File: config.mk
export PLATFORM = asap7
export DESIGN_NAME = dual_issue_scheduler
export DESIGN_NICKNAME = d
export VERILOG_FILES = /design/src/rtl/dual_issue_scheduler_pkg.sv /design/src/rtl/dual_issue_scheduler_fifo.sv /design/src/rtl/dual_issue_scheduler.sv
export SDC_FILE = /design/constraint.sdc
export NUM_CORES = 2
export LEC_CHECK = 0
export BUFFER_PORTS_ARGS = -buffer_cell BUFx2_ASAP7_75t_R
export CORE_ASPECT_RATIO = 1.75
export CORE_MARGIN = 0.5
export CORE_UTILIZATION = 50
export CORNER = BC
export CTS_BUF_LIST = BUFx16f_ASAP7_75t_R
export DETAILED_ROUTE_END_ITERATION = 16
export PLACE_DENSITY = 0.72
export SLEW_MARGIN = 20
export SYNTH_ARGS = -nofsm -noshare
export SYNTH_HDL_FRONTEND = slang
export SYNTH_SLANG_ARGS = --single-unit
File: constraint.sdc
# times in ps, capacitances in fF
create_clock -name clk -period 450 [get_ports clk]
set_input_delay 67.5 -clock clk [delete_from_list [all_inputs] [get_ports clk]]
set_output_delay 67.5 -clock clk [all_outputs]
set_load 1 [all_outputs]
File: src/rtl/dual_issue_scheduler_pkg.sv
// ---------------------------------------------------------------------------
// dual_issue_scheduler_pkg : shared defaults and packed queue-entry layout
// Revision: 1.0
// ---------------------------------------------------------------------------
`default_nettype none

package dual_issue_scheduler_pkg;

  localparam int DEPTH_DEF     = 8;
  localparam int PAYLOAD_W_DEF = 48;
  localparam int RAW_DEF       = 4;

  // Entry layout, MSB to LSB: {pc, payload, rs1, rs2, rd, we, br}
  localparam int BR_OFS = 0;
  localparam int WE_OFS = 1;
  localparam int RD_OFS = 2;

  function automatic int rs2_ofs(input int raw);
    return RD_OFS + raw;
  endfunction

  function automatic int rs1_ofs(input int raw);
    return RD_OFS + 2 * raw;
  endfunction

  function automatic int pay_ofs(input int raw);
    return RD_OFS + 3 * raw;
  endfunction

  function automatic int pc_ofs(input int raw, input int pw);
    return pay_ofs(raw) + pw;
  endfunction

  function automatic int entry_w(input int raw, input int pw);
    return pc_ofs(raw, pw) + 32;
  endfunction

endpackage

`default_nettype wire

File: src/rtl/dual_issue_scheduler_fifo.sv
// ---------------------------------------------------------------------------
// issue_fifo : circular buffer, two write ports at tail, two read ports at head
// Revision: 1.0
// ---------------------------------------------------------------------------
`default_nettype none

module issue_fifo #(
  parameter int DEPTH = 8,
  parameter int W     = 8
) (
  input  logic                     clk,
  input  logic                     rst,
  input  logic                     clear,
  input  logic [1:0]               push_cnt,
  input  logic [W-1:0]             wdata_1,
  input  logic [W-1:0]             wdata_2,
  input  logic [1:0]               pop_cnt,
  output logic [W-1:0]             rdata_1,
  output logic [W-1:0]             rdata_2,
  output logic [$clog2(DEPTH):0]   count
);

  localparam int AW = $clog2(DEPTH);
  localparam int CW = AW + 1;

  logic [W-1:0]  mem [DEPTH];
  logic [AW-1:0] head;
  logic [AW-1:0] tail;
  logic [AW-1:0] head_p1;
  logic [AW-1:0] tail_p1;

  // Power-of-two depth lets pointer arithmetic wrap by truncation
  assign head_p1 = head + 1'b1;
  assign tail_p1 = tail + 1'b1;

  assign rdata_1 = mem[head];
  assign rdata_2 = mem[head_p1];

  always_ff @(posedge clk) begin
    if (!clear) begin
      if (push_cnt != 2'd0) mem[tail] <= wdata_1;
      if (push_cnt == 2'd2) mem[tail_p1] <= wdata_2;
    end
  end

  always_ff @(posedge clk or posedge rst) begin
    if (rst) begin
      head  <= '0;
      tail  <= '0;
      count <= '0;
    end else if (clear) begin
      head  <= '0;
      tail  <= '0;
      count <= '0;
    end else begin
      head  <= head + AW'(pop_cnt);
      tail  <= tail + AW'(push_cnt);
      count <= count + CW'(push_cnt) - CW'(pop_cnt);
    end
  end

endmodule

`default_nettype wire

File: src/rtl/dual_issue_scheduler.sv
// ---------------------------------------------------------------------------
// dual_issue_scheduler : in-order issue queue with intra-pair hazard pairing
// Revision: 1.0
// ---------------------------------------------------------------------------
`default_nettype none

module dual_issue_scheduler #(
  parameter int DEPTH     = dual_issue_scheduler_pkg::DEPTH_DEF,
  parameter int PAYLOAD_W = dual_issue_scheduler_pkg::PAYLOAD_W_DEF,
  parameter int RAW       = dual_issue_scheduler_pkg::RAW_DEF
) (
  input  logic                   clk,
  input  logic                   rst,
  input  logic                   in_valid_1,
  input  logic                   in_valid_2,
  output logic                   in_ready,
  input  logic [31:0]            in_pc_1,
  input  logic [31:0]            in_pc_2,
  input  logic [PAYLOAD_W-1:0]   in_payload_1,
  input  logic [PAYLOAD_W-1:0]   in_payload_2,
  input  logic [RAW-1:0]         in_rs1_1,
  input  logic [RAW-1:0]         in_rs2_1,
  input  logic [RAW-1:0]         in_rd_1,
  input  logic [RAW-1:0]         in_rs1_2,
  input  logic [RAW-1:0]         in_rs2_2,
  input  logic [RAW-1:0]         in_rd_2,
  input  logic                   in_we_1,
  input  logic                   in_we_2,
  input  logic                   in_br_1,
  input  logic                   in_br_2,
  input  logic                   exe_stall,
  input  logic                   flush,
  output logic                   iss_valid_1,
  output logic                   iss_valid_2,
  output logic [31:0]            iss_pc_1,
  output logic [31:0]            iss_pc_2,
  output logic [PAYLOAD_W-1:0]   iss_payload_1,
  output logic [PAYLOAD_W-1:0]   iss_payload_2,
  output logic [$clog2(DEPTH):0] occupancy,
  output logic [15:0]            split_cnt
);

  import dual_issue_scheduler_pkg::*;

  localparam int CW      = $clog2(DEPTH) + 1;
  localparam int EW      = entry_w(RAW, PAYLOAD_W);
  localparam int RS1_OFS = rs1_ofs(RAW);
  localparam int RS2_OFS = rs2_ofs(RAW);
  localparam int PAY_OFS = pay_ofs(RAW);
  localparam int PC_OFS  = pc_ofs(RAW, PAYLOAD_W);

  logic [EW-1:0] ent_1;
  logic [EW-1:0] ent_2;
  logic [EW-1:0] head_ent;
  logic [EW-1:0] next_ent;
  logic [CW-1:0] count;
  logic [1:0]    push_cnt;
  logic [1:0]    pop_cnt;
  logic          fire;
  logic          raw_hz;
  logic          waw_hz;
  logic          head_rd_nz;
  logic          pair_ok;
  logic          unused_ok;

  assign ent_1 = {in_pc_1, in_payload_1, in_rs1_1, in_rs2_1, in_rd_1, in_we_1, in_br_1};
  assign ent_2 = {in_pc_2, in_payload_2, in_rs1_2, in_rs2_2, in_rd_2, in_we_2, in_br_2};

  // Conservative: uses the pre-edge count even if a pop lands on the same edge
  assign in_ready  = (count <= CW'(DEPTH - 2));
  assign push_cnt  = (in_ready && in_valid_1 && !flush) ? (in_valid_2 ? 2'd2 : 2'd1) : 2'd0;
  assign fire      = !exe_stall && !flush;
  assign occupancy = count;

  assign head_rd_nz = (head_ent[RD_OFS +: RAW] != '0);
  assign raw_hz = head_ent[WE_OFS] && head_rd_nz &&
                  ((next_ent[RS1_OFS +: RAW] == head_ent[RD_OFS +: RAW]) ||
                   (next_ent[RS2_OFS +: RAW] == head_ent[RD_OFS +: RAW]));
  assign waw_hz = head_ent[WE_OFS] && next_ent[WE_OFS] && head_rd_nz &&
                  (next_ent[RD_OFS +: RAW] == head_ent[RD_OFS +: RAW]);
  assign pair_ok = (count >= CW'(2)) && !head_ent[BR_OFS] && !raw_hz && !waw_hz;

  always_comb begin
    pop_cnt = 2'd0;
    if (fire && (count != '0)) pop_cnt = pair_ok ? 2'd2 : 2'd1;
  end

  assign unused_ok = ^{head_ent[RS1_OFS +: RAW], head_ent[RS2_OFS +: RAW], next_ent[BR_OFS]};

  issue_fifo #(
    .DEPTH (DEPTH),
    .W     (EW)
  ) u_fifo (
    .clk      (clk),
    .rst      (rst),
    .clear    (flush),
    .push_cnt (push_cnt),
    .wdata_1  (ent_1),
    .wdata_2  (ent_2),
    .pop_cnt  (pop_cnt),
    .rdata_1  (head_ent),
    .rdata_2  (next_ent),
    .count    (count)
  );

  always_ff @(posedge clk or posedge rst) begin
    if (rst) begin
      iss_valid_1   <= 1'b0;
      iss_valid_2   <= 1'b0;
      iss_pc_1      <= '0;
      iss_pc_2      <= '0;
      iss_payload_1 <= '0;
      iss_payload_2 <= '0;
      split_cnt     <= '0;
    end else if (flush) begin
      iss_valid_1 <= 1'b0;
      iss_valid_2 <= 1'b0;
    end else if (!exe_stall) begin
      iss_valid_1   <= (count != '0);
      iss_valid_2   <= pair_ok;
      iss_pc_1      <= head_ent[PC_OFS +: 32];
      iss_pc_2      <= next_ent[PC_OFS +: 32];
      iss_payload_1 <= head_ent[PAY_OFS +: PAYLOAD_W];
      iss_payload_2 <= next_ent[PAY_OFS +: PAYLOAD_W];
      if ((count >= CW'(2)) && !pair_ok && (split_cnt != 16'hFFFF))
        split_cnt <= split_cnt + 16'd1;
    end
  end

endmodule

`default_nettype wire
==> results by stage <==
Detailed routing:
- The routed design uses about 2.7 mm of M4 wire.
- Across all layers, the routed design uses about 64000 vias.
- Once detail routing completed, the nets flagged for antenna violations numbered 0.
- In the final routing, the length of wire on M2 measures between 7 and 8 mm.
- Using the TritonRoute via totals, the vias-per-cell ratio works out to approximately 8.6.
- The total iterations of the first detailed-routing run is 7.
- In the routed design, unresolved DRC markers number 0.
- After detailed routing, the total wire length is roughly 23 mm.
- Dividing the detail-routed wire length by the instance count gives roughly 3.1 microns.
- The initial DRC count is 1827.
- The routed wire length on M3 is 12.08 mm.

Timing:
- The tightest hold path in the finished design has a slack of roughly 13 ps.
- The count of pins over their slew limit was 0.
- The number of endpoints failing setup at the final stage is 0.
- In the final timing run, aggregate negative setup slack is 0 ps.
- The final-report hold violation count is 0.
- The minimum clock period is around 440 ps.
- The fmax is 2269 MHz.
- The worst setup slack after layout is slightly above 9 ps.
- At the pin with the least slew margin, the transition time is 282.7 ps.
- The remaining max-slew budget at the tightest pin is a little under an eighth.
- Between clock sinks in the finished design, the worst skew comes to around 10 ps.
- The final critical path takes up 97.93% of the cycle.

Die:
- The total area inside the core boundary comes to approximately 1600 sq um.
- The die area is ~1700 sq um.
- The number of placed I/O pins is 377.
- The number of cell rows is a little under 200.
- The die span in x is about 32 microns.
- The die is 54.59 microns tall.
- For this configuration, the core starts out at a cell density of 50.22%.

Synth:
- Of the total synthesized cell area, the portion taken by XOR and XNOR cells is less than 1%.
- After synthesis, the largest family of logic cells by area is compound AO/OA/AOI/OAI gates.
- The number of cells produced by synthesis is roughly 6800.
- The count of unique library cells instantiated by Yosys is 38.
- The simple-gate share of the synthesized area is between 15 and 20%.
- After synthesis the netlist holds a flip-flop and latch count of between 900 and 1000.
- After synthesis the cells add up to ~820 sq um.
- After Yosys synthesis, full adders, half adders and majority gates account for 0.04975% of the synthesized area.
- Summing the areas of all compound-gate instances in the mapped netlist gives around a third of the synthesized area.
- Summing the sequential cell areas from Yosys gives 35.41% of the chip area.
- For this run, the number of Yosys warnings is 1.
- The mean area per synthesized cell is around 0.12 sq um.

Place:
- The count of buffers from port buffering is roughly 380.
- At the placement stage, the worst setup path has a slack of -14.95 ps.
- Once detailed placement completed, the half-perimeter wirelength came to between 10 and 15 mm.
- At the end of routability-driven placement, the weighted congestion stood at roughly 0.6.

Worst setup path:
- The endpoint arrival time on the critical path is between 400 and 500 ps.
- The element type at the critical path start is a register.
- For the worst flop-to-flop path, the logic depth is 15.
- STA classifies the critical path endpoint as a register.
- The largest fanout of any net on the critical path is 32.
- The critical setup path kind is register to register.
- The data required time of the worst path is ~510 ps.

Layout:
- The library cells used most frequently in the layout, excluding fill and tap cells, are OA211x2_ASAP7_75t_R (1282), NAND2x1_ASAP7_75t_R (1122), INVx1_ASAP7_75t_R (877).
- The number of antenna diodes in the final layout is 0.
- The library cell used most frequently in the layout, excluding fill and tap cells, is OA211x2_ASAP7_75t_R.
- The total area of multi-input combinational cells is 441.3 sq um.
- Counting the fill cells in the layout gives 8676.
- The share of post-route cells with drive strength above 1 is 36.61%.
- The number of nets in the layout is just over 7000.
- The fraction of the core area covered by cells at the end of the flow is 52.53%.
- The layout-stage area growth over the synthesis result is 4.595%.
- Registers take about 290 sq um.

CTS:
- The clock tree from TritonCTS is built.
- Counting along the longest clock path gives a buffer depth of 3.
- The number of clock sinks seen by CTS is 940.
- The buffer cell driving the clock tree root is BUFx16f_ASAP7_75t_R.
- After clock tree synthesis, the clock-pin slew on the worst setup and hold paths is 16 ps.
- The total CTS buffers is 46.
- The H-tree was split into 2 levels.
- At the later pin of the worst-skew pair, clock insertion delay measures between 70 and 80 ps.

Run:
- The reported max-cap violation count is 0.

Global routing:
- The overall overflow remaining after global route is 0.
- The global-route usage over all layers is 15.29%.
- The via count of the first global-routing pass is roughly 56000.
- The largest net degree at the start of global routing is ~160.
- The first global-routing pass estimated 32.83 mm of wire.

Power:
- The completed layout was analyzed and its total power is between 10 and 15 mW.
- For this design the ratio of total power to cell area is ~17000 nW/um^2.
- The largest voltage drop on the vdd net is ~6.3 mV.
- The static power due to leakage is approximately 560 nW.

Status:
- The run finished with clean final reports.

Hold path:
- In this run the worst hold path is classified as primary input to register.
- The worst hold path depth is 2.
[where the power goes]
part	switching (mW)	leakage (nW)	total, mW	internal, mW
Combinational	3.19	415	7.22	4.03
Sequential	0.716	124	5.58	4.86
Clock	1.17	16.9	2.16	0.993
[synthesized netlist by cell type (all sizes together)]
cell       instances  share of area, %
OR4                7             0.087
TIEHI              1            0.0053
AO22               2             0.032
AO33               1             0.018
AO21             347               3.7
AND2             186               2.0
OA31               1             0.027
AOI221             3             0.075
OAI21              8              0.11
XNOR2             29              0.58
AOI21            459               6.5
AO221             95               1.7
BUF              705               6.3
DFFHQN           752                27
OR5                1             0.014
OR2               14              0.15
INV              867               4.6
FA                 2             0.050
AND5               1             0.014
AND4               7             0.087
NOR2             104               1.1
OA211           1282                18
OA21             374               4.7
NAND2           1127                12
AOI22              4             0.071
OA22               3             0.053
AND3              15              0.16
AO211              1             0.028
DFFASRHQN        188               8.7
OR3              204               2.2
[cells by family (layout without fill, tap and decap cells)]
family / Yosys count / count (layout)
XOR/XNOR: 29 / 29
AO/OA/AOI/OAI: 2580 / 2580
AND/OR/NAND/NOR: 1666 / 1666
flip-flops: 940 / 940
other: 1 / 188
adder cells (fa/ha/maj): 2 / 2
buffers and inverters: 1572 / 1497
[timing repair]
| item | 4_1_cts | 5_1_grt |
|---|---|---|
| setup buffers | 2 | 6 |
| setup endpoints to repair | 1 | 1 |
| gates resized for setup | 0 | 6 |
| pin swaps | 0 | 3 |
| hold endpoints to repair | 32 | 0 |
| cloned | 0 | 1 |
| hold buffers | 17 | 0 |
[flip-flops by register name, summed over array words and instances (netlist names)]
register	flops
iss_payload_1	48
iss_payload_2	48
iss_pc_1	32
iss_pc_2	32
iss_valid_1	1
iss_valid_2	1
split_cnt	16
u_fifo.count	4
u_fifo.head	3
u_fifo.mem	752
u_fifo.tail	3
[per-layer routing]
layer / share of wire (%) / vias up / global-route usage, %
M1: - / 23110 / -
M4: 12 / 432 / 3.055
M7: 0 / - / 0
M2: 32 / 35650 / 32.95
M3: 53 / 4549 / 34.76
M6: 0 / 0 / 0
M5: 2.9 / 4 / 3.019
[critical path: stages, from the launching register on]
cell                     delay [ps]
DFFASRHQNx1_ASAP7_75t_R          59
BUFx10_ASAP7_75t_R               29
CKINVDCx10_ASAP7_75t_R           15
AO211x2_ASAP7_75t_R              28
OA211x2_ASAP7_75t_R              20
AOI21x1_ASAP7_75t_R              15
XNOR2x2_ASAP7_75t_R              25
AO33x2_ASAP7_75t_R               27
AOI221x1_ASAP7_75t_R             21
AND2x2_ASAP7_75t_R               22
FAx1_ASAP7_75t_R                 42
BUFx3_ASAP7_75t_R                20
FAx1_ASAP7_75t_R                 19
XNOR2x2_ASAP7_75t_R              28
XNOR2x2_ASAP7_75t_R              20
AND2x2_ASAP7_75t_R               14
[worst paths after layout]
kind	from	end	slack, ps
max	u_fifo.head[0]	u_fifo.count[2]	9
max reg2reg	u_fifo.head[0]	u_fifo.count[2]	9
min	in_rs1_2[3]	u_fifo.mem[0][13]	13
max in group asynchronous	rst	iss_pc_2[19]	308
min reg2reg	u_fifo.mem[5][83]	u_fifo.mem[5][83]	35
min in group asynchronous	rst	iss_payload_1[6]	26
[through the flow]
| stage | std cells | instance area (sq um) |
|---|---|---|
| 4_1_cts | 7387 | 856.1 |
| 3_3_place_gp | 7283 | 836.7 |
| 3_5_place_dp | 7283 | 836.7 |
| 6_report | 7398 | 858.3 |
| 5_1_grt | 7398 | 858.3 |
| 2_1_floorplan | 6977 | 828.8 |
[area by class of cell]
class	instances	area share (%)
Clock buffer	47	1.756
Sequential cell	940	33.85
Tap cell	496	1.685
Multi-Input combinational cell	4277	51.41
Tie cell	188	0.9581
Timing Repair Buffer	545	5.524
Clock inverter	38	0.3363
Inverter	867	4.476
No activity file was read; power rests on OpenSTA's default activity.
